The PDK used here is ASAP7 with modified .lib files: the timing, capacitance and power values were changed, while the .lef, .gds and wire RC files are unchanged. All results below are for the modified .lib, and differ from what the original PDK gives.

===== config.mk =====
export PLATFORM = asap7
export DESIGN_NAME = ps2_arrow_decoder
export DESIGN_NICKNAME = d
export VERILOG_FILES = /design/src/rtl/ps2_codes_pkg.sv /design/src/rtl/ps2_rx.sv /design/src/rtl/ps2_arrow_decoder.sv
export SDC_FILE = /design/constraint.sdc
export NUM_CORES = 1
export LEC_CHECK = 0
export BUFFER_PORTS_ARGS = -buffer_cell BUFx4_ASAP7_75t_R
export CORE_ASPECT_RATIO = 1.1
export CORE_MARGIN = 2.5
export CORE_UTILIZATION = 65
export CORNER = WC
export CTS_CLUSTER_SIZE = 40
export DETAILED_ROUTE_END_ITERATION = 16
export PLACE_DENSITY_LB_ADDON = 0.2
export SLEW_MARGIN = 20
export SYNTH_ARGS = -nofsm -noshare
export SYNTH_HDL_FRONTEND = slang
export SYNTH_SLANG_ARGS = --single-unit
export WC_NLDM_LIB_FILES = /design/modified/asap7sc7p5t_AO_RVT_SS_nldm_211120.lib /design/modified/asap7sc7p5t_INVBUF_RVT_SS_nldm_220122.lib /design/modified/asap7sc7p5t_OA_RVT_SS_nldm_211120.lib /design/modified/asap7sc7p5t_SIMPLE_RVT_SS_nldm_211120.lib /design/modified/asap7sc7p5t_SEQ_RVT_SS_nldm_220123.lib

===== constraint.sdc =====
# times in ps, capacitances in fF
create_clock -name clock -period 2550 [get_ports clock]
set_clock_uncertainty 15 [all_clocks]
set_input_delay 127.5 -clock clock [delete_from_list [all_inputs] [get_ports clock]]
set_output_delay 127.5 -clock clock [all_outputs]
set_load 2 [all_outputs]

===== src/rtl/ps2_codes_pkg.sv =====
`default_nettype none
// ============================================================================
// Module   : ps2_codes_pkg
// Brief    : PS/2 scan codes and receiver state encoding for the arrow decoder.
// Revision : 1.0
// ============================================================================
package ps2_codes_pkg;

  localparam logic [7:0] SC_EXT   = 8'hE0;
  localparam logic [7:0] SC_BREAK = 8'hF0;
  localparam logic [7:0] SC_UP    = 8'h75;
  localparam logic [7:0] SC_DOWN  = 8'h72;
  localparam logic [7:0] SC_LEFT  = 8'h6B;
  localparam logic [7:0] SC_RIGHT = 8'h74;
  localparam logic [7:0] SC_BAT   = 8'hAA;

  typedef enum logic [1:0] {
    RX_IDLE   = 2'd0,
    RX_DATA   = 2'd1,
    RX_PARITY = 2'd2,
    RX_STOP   = 2'd3
  } rx_state_t;

  // PS/2 uses odd parity: data bits plus parity bit carry an odd number of ones.
  function automatic logic odd_parity_ok(input logic [7:0] data, input logic par);
    return ^{data, par};
  endfunction

endpackage
`default_nettype wire


===== src/rtl/ps2_rx.sv =====
`default_nettype none
// ============================================================================
// Module   : ps2_rx
// Brief    : PS/2 frame receiver with synchronisers, clock glitch filter and
//            inter-edge watchdog.
// Revision : 1.0
// ============================================================================
module ps2_rx
  import ps2_codes_pkg::*;
#(
  parameter int FILTER_LEN     = 8,
  parameter int TIMEOUT_CYCLES = 20000
) (
  input  logic       clk,
  input  logic       rst,
  input  logic       i_ps2_clk,
  input  logic       i_ps2_data,
  output logic [7:0] o_byte,
  output logic       o_byte_valid,
  output logic       o_frame_error
);

  localparam int                c_WDOG_W    = $clog2(TIMEOUT_CYCLES + 1);
  localparam logic [c_WDOG_W-1:0] c_WDOG_LAST = c_WDOG_W'(TIMEOUT_CYCLES - 1);

  logic                  r_clk_s1, r_clk_s2;
  logic                  r_dat_s1, r_dat_s2;
  logic [FILTER_LEN-2:0] r_hist;
  logic                  r_fclk;
  logic                  r_fall;
  rx_state_t             r_state;
  logic [7:0]            r_shift;
  logic [2:0]            r_bit_cnt;
  logic                  r_par;
  logic [c_WDOG_W-1:0]   r_wdog;
  logic                  r_byte_valid;
  logic                  r_frame_error;

  logic [FILTER_LEN-1:0] w_win;
  logic                  w_all_low, w_all_high;
  rx_state_t             w_state_next;
  logic                  w_shift_en, w_par_en;
  logic                  w_valid_next, w_err_next;
  logic                  w_wdog_expired;

  // The window includes the sample arriving this clock, so the filtered level
  // and its fall strobe register together on the FILTER_LEN-th equal sample.
  assign w_win      = {r_hist, r_clk_s2};
  assign w_all_low  = ~|w_win;
  assign w_all_high = &w_win;

  always_ff @(posedge clk or posedge rst) begin
    if (rst) begin
      r_clk_s1 <= 1'b1;
      r_clk_s2 <= 1'b1;
      r_dat_s1 <= 1'b1;
      r_dat_s2 <= 1'b1;
      r_hist   <= '1;
      r_fclk   <= 1'b1;
      r_fall   <= 1'b0;
    end else begin
      r_clk_s1 <= i_ps2_clk;
      r_clk_s2 <= r_clk_s1;
      r_dat_s1 <= i_ps2_data;
      r_dat_s2 <= r_dat_s1;
      r_hist   <= w_win[FILTER_LEN-2:0];
      r_fall   <= r_fclk & w_all_low;
      if (w_all_low) begin
        r_fclk <= 1'b0;
      end else if (w_all_high) begin
        r_fclk <= 1'b1;
      end
    end
  end

  always_ff @(posedge clk or posedge rst) begin
    if (rst) begin
      r_state <= RX_IDLE;
    end else begin
      r_state <= w_state_next;
    end
  end

  always_comb begin
    w_state_next   = r_state;
    w_shift_en     = 1'b0;
    w_par_en       = 1'b0;
    w_valid_next   = 1'b0;
    w_err_next     = 1'b0;
    w_wdog_expired = (r_state != RX_IDLE) && !r_fall && (r_wdog == c_WDOG_LAST);
    case (r_state)
      RX_IDLE: begin
        if (r_fall && !r_dat_s2) begin
          w_state_next = RX_DATA;
        end
      end
      RX_DATA: begin
        if (r_fall) begin
          w_shift_en = 1'b1;
          if (r_bit_cnt == 3'd7) begin
            w_state_next = RX_PARITY;
          end
        end
      end
      RX_PARITY: begin
        if (r_fall) begin
          w_par_en     = 1'b1;
          w_state_next = RX_STOP;
        end
      end
      RX_STOP: begin
        if (r_fall) begin
          w_state_next = RX_IDLE;
          if (odd_parity_ok(r_shift, r_par) && r_dat_s2) begin
            w_valid_next = 1'b1;
          end else begin
            w_err_next = 1'b1;
          end
        end
      end
      default: w_state_next = RX_IDLE;
    endcase
    if (w_wdog_expired) begin
      w_state_next = RX_IDLE;
      w_shift_en   = 1'b0;
      w_par_en     = 1'b0;
      w_err_next   = 1'b1;
    end
  end

  always_ff @(posedge clk or posedge rst) begin
    if (rst) begin
      r_shift       <= 8'h00;
      r_bit_cnt     <= 3'd0;
      r_par         <= 1'b0;
      r_wdog        <= '0;
      r_byte_valid  <= 1'b0;
      r_frame_error <= 1'b0;
    end else begin
      r_byte_valid  <= w_valid_next;
      r_frame_error <= w_err_next;
      if (r_state == RX_IDLE) begin
        r_bit_cnt <= 3'd0;
      end else if (w_shift_en) begin
        r_bit_cnt <= r_bit_cnt + 3'd1;
      end
      if (w_shift_en) begin
        r_shift <= {r_dat_s2, r_shift[7:1]};
      end
      if (w_par_en) begin
        r_par <= r_dat_s2;
      end
      if ((r_state == RX_IDLE) || r_fall || w_wdog_expired) begin
        r_wdog <= '0;
      end else begin
        r_wdog <= r_wdog + c_WDOG_W'(1);
      end
    end
  end

  assign o_byte        = r_shift;
  assign o_byte_valid  = r_byte_valid;
  assign o_frame_error = r_frame_error;

endmodule
`default_nettype wire


===== src/rtl/ps2_arrow_decoder.sv =====
`default_nettype none
// ============================================================================
// Module   : ps2_arrow_decoder
// Brief    : PS/2 keyboard to held arrow-key levels (make/break decoder).
// Revision : 1.0
// ============================================================================
module ps2_arrow_decoder
  import ps2_codes_pkg::*;
#(
  parameter int FILTER_LEN     = 8,
  parameter int TIMEOUT_CYCLES = 20000
) (
  input  logic clock,
  input  logic reset,
  input  logic ps2_clk,
  input  logic ps2_data,
  output logic kup,
  output logic kdown,
  output logic kleft,
  output logic kright,
  output logic frame_error
);

  logic [7:0] w_byte;
  logic       w_byte_valid;
  logic       w_frame_error;

  logic       r_ext, r_brk;
  logic       r_kup, r_kdown, r_kleft, r_kright;

  ps2_rx #(
    .FILTER_LEN     (FILTER_LEN),
    .TIMEOUT_CYCLES (TIMEOUT_CYCLES)
  ) u_rx (
    .clk           (clock),
    .rst           (reset),
    .i_ps2_clk     (ps2_clk),
    .i_ps2_data    (ps2_data),
    .o_byte        (w_byte),
    .o_byte_valid  (w_byte_valid),
    .o_frame_error (w_frame_error)
  );

  always_ff @(posedge clock or posedge reset) begin
    if (reset) begin
      r_ext    <= 1'b0;
      r_brk    <= 1'b0;
      r_kup    <= 1'b0;
      r_kdown  <= 1'b0;
      r_kleft  <= 1'b0;
      r_kright <= 1'b0;
    end else if (w_frame_error) begin
      r_ext <= 1'b0;
      r_brk <= 1'b0;
    end else if (w_byte_valid) begin
      if (w_byte == SC_EXT) begin
        r_ext <= 1'b1;
      end else if (w_byte == SC_BREAK) begin
        r_brk <= 1'b1;
      end else begin
        // Any final code ends the prefix sequence, recognised or not.
        r_ext <= 1'b0;
        r_brk <= 1'b0;
        if (r_ext) begin
          case (w_byte)
            SC_UP:    r_kup    <= ~r_brk;
            SC_DOWN:  r_kdown  <= ~r_brk;
            SC_LEFT:  r_kleft  <= ~r_brk;
            SC_RIGHT: r_kright <= ~r_brk;
            default:  ;
          endcase
        end else if (w_byte == SC_BAT) begin
          r_kup    <= 1'b0;
          r_kdown  <= 1'b0;
          r_kleft  <= 1'b0;
          r_kright <= 1'b0;
        end
      end
    end
  end

  assign kup         = r_kup;
  assign kdown       = r_kdown;
  assign kleft       = r_kleft;
  assign kright      = r_kright;
  assign frame_error = w_frame_error;

endmodule
`default_nettype wire


===== asap7_excerpts/config.mk =====
# Excerpt of asap7/config.mk
# The design's config.mk overrides what is set with ?=.
export DONT_USE_CELLS          = *x1p*_ASAP7* *xp*_ASAP7*
export DONT_USE_CELLS          += SDF* ICG*
export IO_PLACER_H             ?= M4
export IO_PLACER_V             ?= M5
export PLACE_DENSITY ?= 0.60
export MIN_ROUTING_LAYER       ?= M2
export MIN_CLK_ROUTING_LAYER   ?= M4
export MAX_ROUTING_LAYER       ?= M7

===== asap7_excerpts/tech.lef =====
# Excerpt of asap7/lef/asap7_tech_1x_201209.lef
LAYER M1
  TYPE ROUTING ;
  DIRECTION VERTICAL ;
  PITCH 0.036 ;
  WIDTH 0.018 ;
END M1
LAYER M2
  TYPE ROUTING ;
  DIRECTION HORIZONTAL ;
  WIDTH 0.018 ;
  PITCH 0.045 0.036 ;
END M2
LAYER M3
  TYPE ROUTING ;
  DIRECTION VERTICAL ;
  PITCH 0.036 ;
  WIDTH 0.018 ;
END M3
LAYER M4
  TYPE ROUTING ;
  DIRECTION HORIZONTAL ;
  PITCH 0.048 ;
  WIDTH 0.024 ;
END M4
LAYER M5
  TYPE ROUTING ;
  DIRECTION VERTICAL ;
  PITCH 0.048 ;
  WIDTH 0.024 ;
END M5
LAYER M6
  TYPE ROUTING ;
  DIRECTION HORIZONTAL ;
  PITCH 0.064 ;
  WIDTH 0.032 ;
END M6
LAYER M7
  TYPE ROUTING ;
  DIRECTION VERTICAL ;
  PITCH 0.064 ;
  WIDTH 0.032 ;
  TYPE ROUTING ;
  DIRECTION VERTICAL ;
END M7
# Excerpt of asap7/lef/asap7sc7p5t_28_R_1x_220121a.lef
SITE asap7sc7p5t
  CLASS CORE ;
  SIZE 0.054 BY 0.270 ;
END asap7sc7p5t

===== asap7_excerpts/setRC.tcl =====
# Excerpt of asap7/setRC.tcl
# Resistance in kohm and capacitance in fF, per um of wire. Final timing uses extracted values instead.
set_layer_rc -layer M2 -resistance 4.62311E-02 -capacitance 1.84542E-01
set_layer_rc -layer M3 -resistance 3.63251E-02 -capacitance 1.53955E-01
set_layer_rc -layer M4 -resistance 2.03083E-02 -capacitance 1.89434E-01
set_layer_rc -layer M5 -resistance 1.93005E-02 -capacitance 1.71593E-01
set_layer_rc -layer M6 -resistance 1.18619E-02 -capacitance 1.76146E-01
set_layer_rc -layer M7 -resistance 1.25311E-02 -capacitance 1.47030E-01
set_wire_rc -signal -resistance 3.23151E-02 -capacitance 1.73323E-01
set_wire_rc -clock -resistance 5.13971E-02 -capacitance 1.44549E-01

===== asap7_excerpts/modified/cells.lib =====
/* Modified .lib (not the original ASAP7 values) */
/* Excerpt of the modified library that the flow read. Cells: for some kinds of gate, the type with
   the most instances after synthesis of run 1. Some cells of the worst setup path after synthesis
   of run 1 are included. Delay tables are given for some arcs of that path, cut to the rows and
   columns near its slews and loads. Further tables are examples, with their first few index points
   only. All files have the units and conditions of the first. Everything else is left out. */
/* /design/modified/asap7sc7p5t_AO_RVT_SS_nldm_211120.lib (modified) */
library (asap7sc7p5t_AO_RVT_SS_nldm_211120) {
  delay_model : table_lookup;
  capacitive_load_unit (1,ff);
  leakage_power_unit : "1pW";
  time_unit : "1ps";
  voltage_unit : "1V";
  nom_voltage : 0.63;
  lu_table_template (delay_template_7x7_x1) {
    variable_1 : input_net_transition;
    variable_2 : total_output_net_capacitance;
  }
  cell (AO21x1_ASAP7_75t_R) {
    area : 0.08748;
    leakage_power () {
      value : 1292.41;
    }
    pin (Y) {
      direction : output;
      function : "(A1 * A2) + (B)";
      timing () {
        related_pin : "A1";
        timing_sense : positive_unate;
        timing_type : combinational;
        cell_rise (delay_template_7x7_x1) {
          index_1 ("5, 10");
          index_2 ("0.72, 1.44, 2.88");
          values ( \
            "50.042, 60.6906, 80.3095", \
            "52.6028, 63.2577, 82.8738" \
          );
        }
      }
    }
    pin (A1) {
      direction : input;
      capacitance : 0.632842;
    }
    pin (A2) {
      direction : input;
      capacitance : 0.64975;
    }
    pin (B) {
      direction : input;
      capacitance : 0.650843;
    }
  }
}
/* /design/modified/asap7sc7p5t_INVBUF_RVT_SS_nldm_220122.lib (modified) */
library (asap7sc7p5t_INVBUF_RVT_SS_nldm_211120) {
  lu_table_template (delay_template_7x7_x1) {
    variable_1 : input_net_transition;
    variable_2 : total_output_net_capacitance;
  }
  power_lut_template (power_template_7x7_x1) {
    variable_1 : input_transition_time;
    variable_2 : total_output_net_capacitance;
  }
  cell (BUFx2_ASAP7_75t_R) {
    area : 0.0729;
    leakage_power () {
      value : 1565.3;
    }
    pin (Y) {
      direction : output;
      function : "A";
      timing () {
        related_pin : "A";
        timing_sense : positive_unate;
        timing_type : combinational;
        cell_rise (delay_template_7x7_x1) {
          index_1 ("5, 10, 20");
          index_2 ("1.44, 2.88");
          values ( \
            "28.5563, 34.7546", \
            "30.7759, 37.002", \
            "34.9795, 41.1494" \
          );
        }
      }
    }
    pin (A) {
      direction : input;
      capacitance : 0.53689;
    }
  }
  cell (INVx1_ASAP7_75t_R) {
    area : 0.04374;
    leakage_power () {
      value : 601.084;
    }
    pin (Y) {
      direction : output;
      function : "!A";
      timing () {
        related_pin : "A";
        timing_sense : negative_unate;
        timing_type : combinational;
        cell_rise (delay_template_7x7_x1) {
          index_1 ("5, 10");
          index_2 ("0.72, 1.44");
          values ( \
            "15.997, 23.5435", \
            "18.8459, 26.4444" \
          );
        }
      }
      internal_power () {
        related_pin : "A";
        rise_power (power_template_7x7_x1) {
          index_1 ("5, 10");
          index_2 ("0.72, 1.44");
          values ( \
            "0.155323, 0.157721", \
            "0.150883, 0.154301" \
          );
        }
      }
    }
    pin (A) {
      direction : input;
      capacitance : 0.879724;
    }
  }
}
/* /design/modified/asap7sc7p5t_OA_RVT_SS_nldm_211120.lib (modified) */
library (asap7sc7p5t_OA_RVT_SS_nldm_211120) {
  lu_table_template (delay_template_7x7_x1) {
    variable_1 : input_net_transition;
    variable_2 : total_output_net_capacitance;
  }
  cell (OA21x2_ASAP7_75t_R) {
    area : 0.10206;
    leakage_power () {
      value : 2096.37;
    }
    pin (Y) {
      direction : output;
      function : "(A1 * B) + (A2 * B)";
    }
    pin (A1) {
      direction : input;
      capacitance : 0.564306;
    }
    pin (A2) {
      direction : input;
      capacitance : 0.597216;
    }
    pin (B) {
      direction : input;
      capacitance : 0.584769;
    }
  }
  cell (OAI21x1_ASAP7_75t_R) {
    area : 0.11664;
    pin (Y) {
      direction : output;
      function : "(!A1 * !A2) + (!B)";
      timing () {
        related_pin : "A2";
        timing_sense : negative_unate;
        timing_type : combinational;
        cell_rise (delay_template_7x7_x1) {
          index_1 ("20, 40, 80");
          index_2 ("0.72, 1.44");
          values ( \
            "38.9608, 48.5297", \
            "47.413, 58.2343", \
            "58.759, 72.4078" \
          );
        }
      }
    }
    pin (A1) {
      direction : input;
      capacitance : 1.13106;
    }
    pin (A2) {
      direction : input;
      capacitance : 0.961804;
    }
    pin (B) {
      direction : input;
      capacitance : 1.28432;
    }
  }
}
/* /design/modified/asap7sc7p5t_SIMPLE_RVT_SS_nldm_211120.lib (modified) */
library (asap7sc7p5t_SIMPLE_RVT_SS_nldm_211120) {
  lu_table_template (delay_template_7x7_x1) {
    variable_1 : input_net_transition;
    variable_2 : total_output_net_capacitance;
  }
  power_lut_template (power_template_7x7_x1) {
    variable_1 : input_transition_time;
    variable_2 : total_output_net_capacitance;
  }
  cell (AND3x1_ASAP7_75t_R) {
    area : 0.08748;
    leakage_power () {
      value : 1507.8;
    }
    pin (Y) {
      direction : output;
      function : "(A * B * C)";
    }
    pin (A) {
      direction : input;
      capacitance : 0.729728;
    }
    pin (B) {
      direction : input;
      capacitance : 0.679807;
    }
    pin (C) {
      direction : input;
      capacitance : 0.678756;
    }
  }
  cell (AND3x2_ASAP7_75t_R) {
    area : 0.10206;
    pin (Y) {
      direction : output;
      function : "(A * B * C)";
      timing () {
        related_pin : "C";
        timing_sense : positive_unate;
        timing_type : combinational;
        cell_rise (delay_template_7x7_x1) {
          index_1 ("80, 160, 320");
          index_2 ("1.44, 2.88");
          values ( \
            "79.3338, 88.9514", \
            "94.2071, 104.487", \
            "116.959, 127.83" \
          );
        }
      }
    }
    pin (A) {
      direction : input;
      capacitance : 0.72893;
    }
    pin (B) {
      direction : input;
      capacitance : 0.677611;
    }
    pin (C) {
      direction : input;
      capacitance : 0.721155;
    }
  }
  cell (NAND2x1_ASAP7_75t_R) {
    area : 0.08748;
    leakage_power () {
      value : 520.149;
    }
    pin (Y) {
      direction : output;
      function : "(!A) + (!B)";
      timing () {
        related_pin : "A";
        timing_sense : negative_unate;
        timing_type : combinational;
        cell_rise (delay_template_7x7_x1) {
          index_1 ("5, 10");
          index_2 ("0.72, 1.44, 2.88");
          values ( \
            "24.003, 31.614, 46.5153", \
            "26.6395, 34.3159, 49.279" \
          );
        }
      }
      internal_power () {
        related_pin : "B";
        rise_power (power_template_7x7_x1) {
          index_1 ("5, 10, 20");
          index_2 ("0.72, 1.44, 2.88");
          values ( \
            "0.150189, 0.154887, 0.158304", \
            "0.144021, 0.149903, 0.153977", \
            "0.139231, 0.142404, 0.148343" \
          );
        }
      }
    }
    pin (A) {
      direction : input;
      capacitance : 1.02664;
    }
    pin (B) {
      direction : input;
      capacitance : 1.02613;
    }
  }
  cell (NOR2x1_ASAP7_75t_R) {
    area : 0.08748;
    leakage_power () {
      value : 1136.13;
    }
    pin (Y) {
      direction : output;
      function : "(!A * !B)";
      timing () {
        related_pin : "A";
        timing_sense : negative_unate;
        timing_type : combinational;
        cell_rise (delay_template_7x7_x1) {
          index_1 ("5, 10");
          index_2 ("0.72, 1.44, 2.88");
          values ( \
            "20.6382, 27.5203, 41.1344", \
            "23.0537, 29.9869, 43.6569" \
          );
        }
      }
    }
    pin (A) {
      direction : input;
      capacitance : 1.12825;
    }
    pin (B) {
      direction : input;
      capacitance : 1.14678;
    }
  }
  cell (OR3x1_ASAP7_75t_R) {
    area : 0.08748;
    leakage_power () {
      value : 865.253;
    }
    pin (Y) {
      direction : output;
      function : "(A) + (B) + (C)";
    }
    pin (A) {
      direction : input;
      capacitance : 0.598605;
    }
    pin (B) {
      direction : input;
      capacitance : 0.556884;
    }
    pin (C) {
      direction : input;
      capacitance : 0.557452;
    }
  }
  cell (OR5x1_ASAP7_75t_R) {
    area : 0.11664;
    pin (Y) {
      direction : output;
      function : "(A) + (B) + (C) + (D) + (E)";
      timing () {
        related_pin : "E";
        timing_sense : positive_unate;
        timing_type : combinational;
        cell_fall (delay_template_7x7_x1) {
          index_1 ("40, 80");
          index_2 ("2.88, 5.76");
          values ( \
            "138.817, 165.168", \
            "146.267, 172.668" \
          );
        }
      }
    }
    pin (A) {
      direction : input;
      capacitance : 0.526533;
    }
    pin (B) {
      direction : input;
      capacitance : 0.473866;
    }
    pin (C) {
      direction : input;
      capacitance : 0.472181;
    }
    pin (D) {
      direction : input;
      capacitance : 0.473577;
    }
    pin (E) {
      direction : input;
      capacitance : 0.51412;
    }
  }
  cell (OR5x2_ASAP7_75t_R) {
    area : 0.13122;
    pin (Y) {
      direction : output;
      function : "(A) + (B) + (C) + (D) + (E)";
      timing () {
        related_pin : "A";
        timing_sense : positive_unate;
        timing_type : combinational;
        cell_fall (delay_template_7x7_x1) {
          index_1 ("80, 160");
          index_2 ("1.44, 2.88, 5.76");
          values ( \
            "132.52, 144.193, 162.491", \
            "158.338, 170.394, 189.069" \
          );
        }
      }
      timing () {
        related_pin : "E";
        timing_sense : positive_unate;
        timing_type : combinational;
        cell_fall (delay_template_7x7_x1) {
          index_1 ("40, 80");
          index_2 ("2.88, 5.76");
          values ( \
            "147.54, 165.926", \
            "155.005, 173.338" \
          );
        }
      }
    }
    pin (A) {
      direction : input;
      capacitance : 0.525792;
    }
    pin (B) {
      direction : input;
      capacitance : 0.47096;
    }
    pin (C) {
      direction : input;
      capacitance : 0.469159;
    }
    pin (D) {
      direction : input;
      capacitance : 0.471714;
    }
    pin (E) {
      direction : input;
      capacitance : 0.512868;
    }
  }
  cell (TIEHIx1_ASAP7_75t_R) {
    area : 0.04374;
    leakage_power () {
      value : 0.857675;
    }
    pin (H) {
      direction : output;
      function : "1";
    }
  }
  cell (XNOR2x2_ASAP7_75t_R) {
    area : 0.16038;
    leakage_power () {
      value : 2722.37;
    }
    pin (Y) {
      direction : output;
      function : "(A * B) + (!A * !B)";
      timing () {
        related_pin : "A";
        timing_sense : positive_unate;
        timing_type : combinational;
        when : "B";
        cell_rise (delay_template_7x7_x1) {
          index_1 ("5, 10");
          index_2 ("1.44, 2.88, 5.76");
          values ( \
            "38.6711, 45.8078, 58.1389", \
            "40.276, 47.4152, 59.7475" \
          );
        }
      }
    }
    pin (A) {
      direction : input;
      capacitance : 1.11872;
    }
    pin (B) {
      direction : input;
      capacitance : 1.0649;
    }
  }
}
/* /design/modified/asap7sc7p5t_SEQ_RVT_SS_nldm_220123.lib (modified) */
library (asap7sc7p5t_SEQ_RVT_SS_nldm_220123) {
  lu_table_template (delay_template_7x7) {
    variable_1 : input_net_transition;
    variable_2 : total_output_net_capacitance;
  }
  power_lut_template (passive_power_template_7x1) {
    variable_1 : input_transition_time;
  }
  cell (DFFASRHQNx1_ASAP7_75t_R) {
    area : 0.37908;
    leakage_power () {
      value : 4084.48;
    }
    pin (QN) {
      direction : output;
      function : "IQN";
      timing () {
        related_pin : "CLK";
        timing_sense : non_unate;
        timing_type : rising_edge;
        cell_fall (delay_template_7x7) {
          index_1 ("5, 10, 20");
          index_2 ("1.44, 2.88, 5.76, 11.52");
          values ( \
            "112.123, 129.868, 155.555, 196.388", \
            "114.439, 132.188, 157.858, 198.735", \
            "119.037, 136.791, 162.473, 203.325" \
          );
        }
      }
    }
    pin (CLK) {
      direction : input;
      capacitance : 0.607575;
      internal_power () {
        when : "(!D * !RESETN * !SETN * !QN)";
        rise_power (passive_power_template_7x1) {
          index_1 ("5, 10, 20");
          values ( \
            "0.263212, 0.261263, 0.258175" \
          );
        }
      }
    }
    pin (D) {
      direction : input;
      capacitance : 0.738935;
    }
    pin (RESETN) {
      direction : input;
      capacitance : 0.985635;
    }
    pin (SETN) {
      direction : input;
      capacitance : 1.43697;
    }
    ff (IQN,IQNN) {
      clear : "!SETN";
      clocked_on : "CLK";
      next_state : "!D";
      preset : "!RESETN";
    }
  }
}

The following results are with the modified .lib, not the original.
# Cells and area after synthesis of run 1, for the excerpt's cell types
[synth_cells_by_type]
columns = ["cell_type", "n", "total_area_um2"]
rows = [
  ["DFFASRHQNx1", 50, 18.954],
  ["INVx1", 39, 1.706],
  ["NAND2x1", 23, 2.012],
  ["AND3x1", 18, 1.575],
  ["OA21x2", 15, 1.531],
  ["OR3x1", 12, 1.050],
  ["AO21x1", 9, 0.787],
  ["XNOR2x2", 7, 1.123],
  ["OAI21x1", 7, 0.816],
  ["BUFx2", 5, 0.364],
  ["NOR2x1", 4, 0.350],
  ["OR5x2", 3, 0.394],
  ["OR5x1", 3, 0.350],
  ["AND3x2", 1, 0.102],
  ["TIEHIx1", 1, 0.044],
  ["other types (14)", 40, 4.418],
  ["all cells", 237, 35.575],
]

# Cell delays on the worst setup path before layout of run 1
# Ideal clock, no wire load.
[synth_path_start]
path_kind = "register to register"
launch_clock_arrival_ps = 0.0
[synth_path_arcs]
columns = ["cell_type", "arc", "edge_in_out", "input_transition_ps", "fanout", "load_cap_fF", "cell_delay_ps"]
rows = [
  ["DFFASRHQNx1", "CLK->QN", "rise->fall", 0.0, 6, 4.62, 143.1],
  ["OR5x2", "A->Y", "fall->fall", 95.4, 5, 3.29, 151.9],
  ["OR5x2", "E->Y", "fall->fall", 64.5, 5, 3.29, 154.8],
  ["OR5x1", "E->Y", "fall->fall", 63.8, 4, 3.29, 147.0],
  ["OAI21x1", "A2->Y", "fall->rise", 77.7, 1, 0.72, 58.1],
  ["AND3x2", "C->Y", "rise->rise", 80.9, 1, 0.74, 74.8],
]
[synth_capture]
arrival_ps = 729.7
required_ps = 2487.3
setup_slack_ps = 1757.6

The following results are with the modified .lib, not the original.
==> results of run 1 <==
## routing by layer
metal	share of wire (%)	wire length (µm)	vias up
M1	-	-	872
M2	36	191	1246
M3	55	294	88
M4	7.0	37	8
M5	1.1	6	0
M6	0	0	0
M7	0	0	-
## power by group
group	internal (mW)	switching, mW
combinational	0.000301	0.00121
sequential	0.0137	0.000278
clock	0.00460	0.00719
## stage by stage
stage               utilization [%]  setup slack [ps]  hold WS (ps)
floorplan                         -              1599          85.3
global placement               78.5              1742          85.3
detailed placement             78.5              1734          87.5
CTS                            80.5              1719          20.5
global route                   80.5              1699          14.4
finish                         80.5              1716          23.8
## final cells by class
type / count / share of cell area [%]
tie cells: 50 / 5.35
clock buffers: 7 / 1.89
well taps: 54 / 3.85
flip-flops and latches: 50 / 46.4
multi-input cells: 141 / 35.3
repair buffers: 12 / 2.82
clock inverters: 1 / 0.214
inverters: 39 / 4.24
## flip-flops by register name (all words and copies together) (netlist names), 2 cells and up
signal / count
u_rx.r_bit_cnt: 3
u_rx.r_hist: 7
u_rx.o_byte: 8
u_rx.r_state: 2
u_rx.r_wdog: 15
## kinds of logic after synthesis
group | count (synthesis) | synth area share (%)
DFF | 50 | 53.3
buffers and inverters | 45 | 6.07
xor gates and xnor gates | 10 | 4.51
other | 1 | 0.123
and+or+nand+nor | 92 | 24.3
AOI/OAI and AO/OA | 39 | 11.7
## cells in the final DEF (no fill, tap or decap)
cell	n
OAI21x1	7
OR5x2	3
AND5x1	5
OR3x1	12
AND3x1	18
OA211x2	1
NOR2x1	4
BUFx5	1
BUFx4	8
INVx1	38
INVx4	1
NAND2x1	23
OR5x1	3
OR4x1	7
XOR2x2	3
BUFx2	8
OR2x4	2
AO22x1	2
OR2x2	2
AO21x1	9
AOI21x1	2
TIEHIx1	50
OA21x2	15
AOI22x1	1
OAI22x1	1
XNOR2x2	7
AND2x2	7
INVx3	1
AND4x1	5
AO32x1	1
AND3x2	1
DFFASRHQNx1	50
BUFx10	2
## what timing repair did
| item | 4_1_cts | 5_1_grt |
|---|---|---|
| hold endpoints to repair | 2 | 0 |
| hold buffers | 2 | 0 |
| setup endpoints to repair | 0 | 0 |
## how the worst max path moves through the flow
| stage | startpoint | to | slack [ps] | cells past startpoint |
|---|---|---|---|---|
| 4_1_cts | u_rx.r_wdog[0] | u_rx.r_wdog[14] | 1719 | 5 |
| 6_report | u_rx.r_wdog[0] | u_rx.r_wdog[14] | 1716 | 5 |
| 2_1_floorplan | reset | u_rx.r_clk_s1 | 1599 | 1 |
| 3_3_place_gp | u_rx.r_wdog[0] | u_rx.r_wdog[14] | 1742 | 5 |
| 5_1_grt | u_rx.r_wdog[0] | u_rx.r_wdog[14] | 1699 | 5 |
| 3_5_place_dp | u_rx.r_wdog[0] | u_rx.r_wdog[14] | 1734 | 5 |
## worst max-delay path: cells and delay by family (launching register included)
| family | cells | cell delay, ps |
|---|---|---|
| AOI/OAI and AO/OA | 1 | 62 |
| DFF | 1 | 183 |
| and+or+nand+nor | 4 | 543 |
## synth_stat cells
cell | instances | area share [%]
DFFASRHQNx1 | 50 | 53
INVx1 | 39 | 4.8
NAND2x1 | 23 | 5.7
AND3x1 | 18 | 4.4
OA21x2 | 15 | 4.3
OR3x1 | 12 | 3.0
AO21x1 | 9 | 2.2
AND2x2 | 7 | 1.7
OAI21x1 | 7 | 2.3
OR4x1 | 7 | 2.0
XNOR2x2 | 7 | 3.2
AND4x1 | 5 | 1.4
AND5x1 | 5 | 1.6
BUFx2 | 5 | 1.0
NOR2x1 | 4 | 0.98
OR5x1 | 3 | 0.98
OR5x2 | 3 | 1.1
XOR2x2 | 3 | 1.4
AO22x1 | 2 | 0.74
AOI21x1 | 2 | 0.66
OR2x2 | 2 | 0.49
OR2x4 | 2 | 0.66
AND3x2 | 1 | 0.29
AO32x1 | 1 | 0.33
AOI22x1 | 1 | 0.41
BUFx3 | 1 | 0.25
OA211x2 | 1 | 0.33
OAI22x1 | 1 | 0.41
TIEHIx1 | 1 | 0.12
==> results.ini, run 1 <==
[placement]
post_dp_cell_area_um2=39.9
gp_congestion=0.545
placedCellCount=344
io_buffers=8
hpwl_um=387

[worst_setup_path]
rrSetupSlack_ps=1716
startpoint_type=flip-flop
worstPathRequired_ps=2614
critPathCaptureType=flip-flop
r2r_cells=5
critical_path_arrival_ps=899
crit_top_cell=OR5x2
critPathKind=reg2reg
cp_max_fo=6
worstPathCellList=OR5x2 -> OR5x2 -> OR5x1 -> OAI21x1 -> AND3x2
r2r-end=u_rx.r_wdog[14]
worst_path_max_delay_cell=DFFASRHQNx1
cpPeakStageDelay_ps=183
r2r-start=u_rx.r_wdog[0]

[finish]
regArea_um2=19.0
areaGrowthSynthToFinish_pct=14.9
nets=303
drive_gt1_share_pct=20.7
antenna_cells=0
fin_cells=354
multi_input_area_um2=14.4
fin_area_um2=40.9
nFillCells=267

[yosys]
syn_area_per_cell_um2=0.150
yosysWarnings=1
synth_cell_types=29
yosysSeqAreaShare_pct=53.3
synth-seq-cells=50
netlist_instances=237
synth_area_um2=35.6

[sta]
rsz0062_at_grt=no
finalCritPeriodShare_pct=32.7
setup_tns_ps=0
period_needed_ps=834
setup_viol=0
worst_slew_pin_slew_ps=232
slew_headroom_pct=27.6
max_freq_mhz=1200
maxSlewViolCount=0
final_hold_viol_count=0

[grt]
grt_use_m2_pct=8.86
top_usage_layer=M3
grt-ovfl-total=0
grt_pass1_vias=2100
grt_util_m3_pct=9.44
grt_pass1_wl_um=917
grt_max_degree=51
gr-usage-m4_pct=1.45
grt_usage_pct=4.30

[clocking]
cts_resized=0
clkLatencyLatePin_ps=114
cts_buffer_depth=2
cts_root_buf=BUFx2
cts_tree=built
clk_pin_slew_worst_paths_ps=97
cts_sinks=50
cts_setup_buffers=0
htreeDepth=2
cts_buffers=5

[detailed_routing]
wirelength_um=530
via_per_inst=6.25
drc=0
dr.pass1.iters=2
avgRoutedWirePerCell_um=1.50
via_count=2214
ant_nets=0
drt_first_iter_violations=47

[floorplan]
core_area_um2=50.8
die-area_um2=154
io_pins=9
die_y_um=12.8
rows=27
fp.dieW_um=12.1
start_util_pct=70.1

[flow_run]
drv_cap=0

[min_path]
hold_end=u_rx.r_clk_s1
hold_depth=2
hp-class=in2reg
min_from=ps2_clk

[power_and_ir_drop]
max-vdd-ir-drop_uv=270
totalPowerFinal_uw=27.6
leakagePower_nw=359
p_per_area_mw_per_mm2=676

[outcome]
outcome=completed

Power figures use the tool's default switching activity.
==> run 2, diff against run 1 <==
--- a/config.mk
+++ b/config.mk
@@ -5,10 +5,11 @@
 export SDC_FILE = /design/constraint.sdc
 export NUM_CORES = 1
 export LEC_CHECK = 0
+export ABC_AREA = 1
 export BUFFER_PORTS_ARGS = -buffer_cell BUFx4_ASAP7_75t_R
 export CORE_ASPECT_RATIO = 1.1
 export CORE_MARGIN = 2.5
-export CORE_UTILIZATION = 65
+export CORE_UTILIZATION = 62
 export CORNER = WC
 export CTS_CLUSTER_SIZE = 40
 export DETAILED_ROUTE_END_ITERATION = 16
==> constraint.sdc (replaced) <==
# times in ps, capacitances in fF
create_clock -name clock -period 880 [get_ports clock]
set_clock_uncertainty 15 [all_clocks]
set_input_delay 44 -clock clock [delete_from_list [all_inputs] [get_ports clock]]
set_output_delay 44 -clock clock [all_outputs]
set_load 2 [all_outputs]
The following results are with the modified .lib, not the original.
==> results.ini, run 2 <==
[outcome]
outcome=completed

[placement]
gp_congestion=0.572  ; +5.0%
placedCellCount=404  ; +17%
hpwl_um=426  ; +10%
io_buffers=8  ; unchanged

[worst_setup_path]
r2r_cells=8  ; +3
worstPathCellList=NOR2x2 -> AND2x4 -> NAND2x2 -> NOR2x2 -> NOR2x2 -> INVx6 -> NOR2x1 -> OA21x2
critPathCaptureType=flip-flop
cp_max_fo=10  ; +4
worstPathRequired_ps=940  ; -1674 ps
r2r-end=u_rx.r_wdog[8]
critPathKind=reg2reg
startpoint_type=flip-flop
r2r-start=u_rx.r_wdog[0]
critical_path_arrival_ps=831  ; -68 ps
worst_path_max_delay_cell=DFFASRHQNx1
crit_top_cell=NOR2x2
cpPeakStageDelay_ps=169  ; -14 ps
rrSetupSlack_ps=110  ; -1606 ps

[floorplan]
rows=30  ; +11%
die-area_um2=171  ; +11%
io_pins=9  ; unchanged
start_util_pct=65.4  ; -4.6 points
core_area_um2=61.7  ; +21%
fp.dieW_um=12.7  ; +5.3%
die_y_um=13.5  ; +5.5%

[grt]
grt_usage_pct=4.15  ; -0.15 points
grt-ovfl-total=0  ; unchanged
grt_pass1_wl_um=970  ; +5.8%
grt_max_degree=51  ; unchanged
grt_pass1_vias=2297  ; +9.4%

[detailed_routing]
dr.pass1.iters=2  ; unchanged
drc=0  ; unchanged
wirelength_um=546  ; +3.0%
ant_nets=0  ; unchanged
drt_first_iter_violations=41  ; -13%
avgRoutedWirePerCell_um=1.29  ; -14%
via_count=2436  ; +10%
via_per_inst=5.75  ; -8.1%

[yosys]
synth_top_area_cell=DFFASRHQNx1
synth-xor-area-share_pct=4.37  ; -0.14 points
yosysWarnings=1  ; unchanged
synth_comb_area_leader=simple AND/OR/NAND/NOR gates
synth_area_leaders=DFFASRHQNx1 47%, NOR2x1 6.9%, INVx1 5.6%
netlist_instances=288  ; +22%
yosys.area_share.simple_pct=32.2  ; +7.8 points
ys.flop_type=DFFASRHQNx1
synthAdderAreaFrac_pct=0  ; unchanged
synth_cell_types=31  ; +6.9%
async_flop_share_pct=100  ; unchanged
synth_compound_gate_area_share_pct=9.21  ; -2.5 points
syn_area_per_cell_um2=0.140  ; -6.6%
yosysSeqAreaShare_pct=47.0  ; -6.3 points
synth_top_area_share_pct=47.0  ; -6.3 points
synth_area_um2=40.4  ; +13%
post-synth-top-count-cell=INVx1
synth-seq-cells=50  ; unchanged
synth_common_cells=52 x INVx1, 50 x DFFASRHQNx1, 32 x NOR2x1

[sta]
setup_tns_ps=0  ; unchanged
max_freq_mhz=1300  ; +8.3%
rsz0062_at_grt=no
setup_viol=0  ; unchanged
finalCritPeriodShare_pct=87.6  ; +55 points
slew_headroom_pct=35.4  ; +7.8 points
worst_slew_pin_slew_ps=207  ; -25.0 ps
maxSlewViolCount=0  ; unchanged
period_needed_ps=770  ; -64.0 ps
whs_ps=12.4  ; -11.4 ps
final_hold_viol_count=0  ; unchanged

[power_and_ir_drop]
p_clk_share_pct=23.5  ; -19 points
swShare_pct=40.3  ; +8.9 points
p_seq_share_pct=40.0  ; -11 points
p_sw_uw=52.7  ; +510%
leakagePower_nw=407  ; +13%
power_frac_comb_pct=36.5  ; +30 points
max-vdd-ir-drop_uv=1220  ; +350%
p_int_uw=77.5  ; +320%
p_per_area_mw_per_mm2=2770  ; +310%

[min_path]
hp-class=in2async

[finish]
areaGrowthSynthToFinish_pct=16.9
antenna_cells=0  ; unchanged
final_cell_mix=51 x INVx1, 50 x DFFASRHQNx1, 50 x TIEHIx1
final_common_cell=INVx1
fin_cells=424  ; +20%
nets=367  ; +21%
post-route-util_pct=76.5  ; -4.0 points
largest_reg_flops=15  ; unchanged
top_register=u_rx.r_wdog
drive_gt1_share_pct=20.3  ; -0.34 points

[flow_run]
drv_cap=0  ; unchanged

[clocking]
cts_root_buf=BUFx2
clkLatencyLatePin_ps=111  ; -3 ps
cts_buffers=5  ; unchanged
clk_pin_slew_worst_paths_ps=97  ; about the same
cts_buffer_depth=2  ; unchanged
cts_tree=built
cts_sinks=50  ; unchanged
htreeDepth=2  ; unchanged

run 2: changes by cell type after synthesis, sizes merged, moves of 7 or more:
cell	delta
NAND3	+9
NAND2	+7
OR3	-7
OA21	-12
NOR2	+33
INV	+17
run 2: metrics by stage:
| stage | worst slack (ps) | power (mW) | instance area (µm²) |
|---|---|---|---|
| 2_1_floorplan | 12.1 | 0.0966 | 42.5 |
| 3_3_place_gp | 140 | 0.0992 | 45.1 |
| 3_5_place_dp | 126 | 0.0998 | 45.1 |
| 4_1_cts | 113 | 0.130 | 46.3 |
| 5_1_grt | 76.8 | 0.136 | 47.2 |
| 6_report | 110 | 0.131 | 47.2 |
run 2: cells by family (layout without fill, tap and decap cells):
group / Yosys count / count (layout)
buf+inv: 60 / 87
flops: 50 / 50
simple gates: 131 / 131
compound gates: 35 / 35
xor+xnor: 11 / 11
other cells: 1 / 50
run 2: repair_timing:
action / 4_1_cts / 5_1_grt
endpoints found under the hold margin: 19 / 10
setup buffers: 0 / 0
gates resized for setup: 0 / 0
hold buffers: 7 / 3
run 2: final cells by class:
class                      instances  area, µm²
sequential                        50       19.0
multi-input combinational        177       18.5
fill                             302       14.5
inverter                          56       2.61
timing repair buffer              23       2.45
tie                               50       2.19
tap                               60       1.75
clock buffer                       7      0.685
clock inverter                     1     0.0583
run 2: layer usage:
layer	GRT usage, %	up-vias	routed length [µm]
M4	1.29	12	42
M1	-	1001	-
M6	0	0	0
M7	0	-	0
M3	8.79	99	291
M5	1.14	0	8
M2	8.78	1324	205
run 2: worst max-delay path: cells and delay by family (launching register included):
family                 cells  cell delay, ps
AOI/OAI and AO/OA          1              80
buffers and inverters      1              62
DFF                        1             169
and+or+nand+nor            6             410
run 2: how the worst max path moves through the flow:
| stage | startpoint | end | cells after the start |
|---|---|---|---|
| 3_5_place_dp | u_rx.r_wdog[0] | u_rx.r_wdog[8] | 8 |
| 6_report | u_rx.r_wdog[0] | u_rx.r_wdog[8] | 8 |
| 3_3_place_gp | u_rx.r_wdog[0] | u_rx.r_wdog[8] | 8 |
| 2_1_floorplan | reset | u_rx.r_clk_s1 | 1 |
| 5_1_grt | u_rx.r_wdog[0] | u_rx.r_wdog[8] | 8 |
| 4_1_cts | u_rx.r_wdog[0] | u_rx.r_wdog[8] | 8 |
run 2: power by group through the flow:
stage	clock network (mW)	logic (mW)	registers, mW
2_1_floorplan	0	0.0440	0.0526
3_3_place_gp	0	0.0457	0.0535
3_5_place_dp	0	0.0462	0.0536
4_1_cts	0.0311	0.0467	0.0523
5_1_grt	0.0328	0.0502	0.0526
6_report	0.0306	0.0477	0.0522
==> run 3, diff against run 2 <==
--- a/config.mk
+++ b/config.mk
@@ -5,11 +5,10 @@
 export SDC_FILE = /design/constraint.sdc
 export NUM_CORES = 1
 export LEC_CHECK = 0
-export ABC_AREA = 1
 export BUFFER_PORTS_ARGS = -buffer_cell BUFx4_ASAP7_75t_R
-export CORE_ASPECT_RATIO = 1.1
+export CORE_ASPECT_RATIO = 0.5
 export CORE_MARGIN = 2.5
-export CORE_UTILIZATION = 62
+export CORE_UTILIZATION = 61
 export CORNER = WC
 export CTS_CLUSTER_SIZE = 40
 export DETAILED_ROUTE_END_ITERATION = 16
The following results are with the modified .lib, not the original.
==> results.ini, run 3 (same netlist as run 1, synthesis figures left out) <==
[floorplan]
die-area_um2=164  ; -3.8%
start_util_pct=64.5  ; -0.90 points
core_area_um2=55.1  ; -11%
rows=19  ; -37%
fp.dieW_um=15.8  ; +24%
die_y_um=10.4  ; -23%
io_pins=9  ; unchanged

[detailed_routing]
wirelength_um=552  ; +1.1%
via_per_inst=6.62  ; +15%
m4WireLength_um=58  ; +38%
m2Wirelength_um=199  ; -2.9%
avgRoutedWirePerCell_um=1.57  ; +22%
dr.pass1.iters=3  ; +1
m3WireLength_um=287  ; -1.4%
ant_nets=0  ; unchanged
drt_first_iter_violations=78  ; +90%
drc=0  ; unchanged
via_count=2324  ; -4.6%

[worst_setup_path]
worstPathCellList=OR5x2 -> OR5x2 -> OR5x1 -> OAI21x1 -> AND3x2
critPathKind=reg2reg
critPathBufInv=0  ; -1
critPathTopFamily=simple AND/OR/NAND/NOR gates
worstPathRequired_ps=935  ; -6 ps
crit_top_cell=OR5x2
cpPeakStageDelay_ps=163  ; -6 ps
cp_max_fo=5  ; -5
worst_path_max_delay_cell=DFFASRHQNx1
critPathCaptureType=flip-flop
critical_path_arrival_ps=875  ; +44 ps
startpoint_type=flip-flop

[finish]
fin_area_um2=41.4  ; -12%
antenna_cells=0  ; unchanged
largest_reg_flops=15  ; unchanged
drive_gt1_share_pct=24.0  ; +3.6 points
final_cell_mix=50 x DFFASRHQNx1, 50 x TIEHIx1, 38 x INVx1
top_register=u_rx.r_wdog
nFillCells=286  ; -5.3%
areaGrowthSynthToFinish_pct=16.4
nets=316  ; -14%

[clocking]
clkLatencyLatePin_ps=104  ; -7 ps
cts_root_buf=BUFx4
cts_setup_buffers=0  ; unchanged
htreeDepth=2  ; unchanged
clk_pin_slew_worst_paths_ps=57  ; -40 ps
cts_buffer_depth=2  ; unchanged
cts_buffers=5  ; unchanged
cts_tree=built
cts_sinks=50  ; unchanged

[placement]
post_dp_cell_area_um2=39.8  ; -12%
io_buffers=8  ; unchanged
hpwl_um=417  ; -2.0%
gp_congestion=0.523  ; -8.7%

[power_and_ir_drop]
p_per_area_mw_per_mm2=1920  ; -31%
totalPowerFinal_uw=79.6  ; -39%
max-vdd-ir-drop_uv=1250  ; +2.1%
leakagePower_nw=377  ; -7.3%

[grt]
grt_max_degree=45  ; -12%
gr-usage-m4_pct=1.60  ; +0.31 points
grt_usage_pct=4.15  ; about the same
grt_pass1_vias=2160  ; -6.0%
grt_pass1_wl_um=941  ; -3.0%
grt_use_m2_pct=9.49  ; +0.70 points
grt_util_m3_pct=8.31  ; -0.48 points
grt-ovfl-total=0  ; unchanged
top_usage_layer=M2

[sta]
worst_slew_pin_slew_ps=205  ; -2.14 ps
slew_headroom_pct=36.0  ; +0.67 points
period_needed_ps=821  ; +50.1 ps
rsz0062_at_grt=no
setup_tns_ps=0  ; unchanged
max_freq_mhz=1220  ; -6.1%
finalCritPeriodShare_pct=93.2  ; +5.7 points
setup_viol=0  ; unchanged
final_hold_viol_count=0  ; unchanged
maxSlewViolCount=0  ; unchanged

[flow_run]
drv_cap=0  ; unchanged

[min_path]
hp-class=in2async

[outcome]
outcome=completed

run 3: cell types whose count changed in the layout (fill, tap and decap cells not counted), moves of 5 or more:
| cell | before | now |
|---|---|---|
| NOR2x1 | 32 | 4 |
| BUFx4 | 8 | 13 |
| NAND3x1 | 9 | 0 |
| NOR2x2 | 5 | 0 |
| OR3x1 | 5 | 12 |
| XOR2x2 | 9 | 3 |
| XNOR2x2 | 2 | 7 |
| OA21x2 | 3 | 15 |
| AO21x1 | 14 | 9 |
| AND3x1 | 25 | 18 |
| INVx1 | 51 | 38 |
run 3: final cells by class:
class	instances	area, µm²	share of cell area [%]
Clock buffer	7	0.831	2.01
Clock inverter	1	0.0583	0.141
Inverter	39	1.74	4.19
Multi-Input combinational cell	141	14.4	34.8
Sequential cell	50	19.0	45.8
Tap cell	38	1.11	2.68
Tie cell	50	2.19	5.28
Timing Repair Buffer	25	2.13	5.14
run 3: worst min-delay path: cells and delay by family:
kind,cells,cell delay (ps)
buffers and inverters,4,151
run 3: path summary, 6_finish.rpt:
check / slack [ps] / cells past startpoint / from / end
worst max register to register: 59 / 5 / u_rx.r_wdog[1] / u_rx.r_wdog[14]
worst min-delay path: 18 / 4 / reset / u_rx.r_hist[4]
min in group clock: 21 / 4 / ps2_clk / u_rx.r_clk_s1
worst min register to register: 77 / 1 / u_rx.r_dat_s1 / u_rx.r_dat_s2
max in group asynchronous: 592 / 5 / reset / u_rx.r_dat_s1
worst max-delay path: 59 / 5 / u_rx.r_wdog[1] / u_rx.r_wdog[14]
run 3: power breakdown:
group	switching, mW	internal (mW)
Sequential	0.000707	0.0395
Combinational	0.00360	0.00114
Clock	0.0199	0.0144
run 3: routing by layer:
| metal | part of all wire (%) | vias to the layer above |
|---|---|---|
| M1 | - | 898 |
| M4 | 11 | 11 |
| M7 | 0 | - |
| M6 | 0 | 0 |
| M3 | 52 | 137 |
| M5 | 0.91 | 0 |
| M2 | 36 | 1278 |
run 3: stage by stage:
| step | setup WS, ps | utilization [%] | hold WS (ps) | std cells |
|---|---|---|---|---|
| 2_1_floorplan | 12.1 | - | 5.43 | 286 |
| 4_1_cts | 59.6 | 74.8 | 18.4 | 349 |
| 3_3_place_gp | 82.4 | 72.2 | 50.9 | 333 |
| 3_5_place_dp | 65.8 | 72.2 | 51.1 | 333 |
| 5_1_grt | 44.2 | 75.1 | 17.2 | 351 |
| 6_report | 59.4 | 75.1 | 18.5 | 351 |
run 3: repair_timing:
item | CTS | global route
hold endpoints to repair | 8 | 0
resized for setup | 0 | 0
hold buffers | 8 | 0
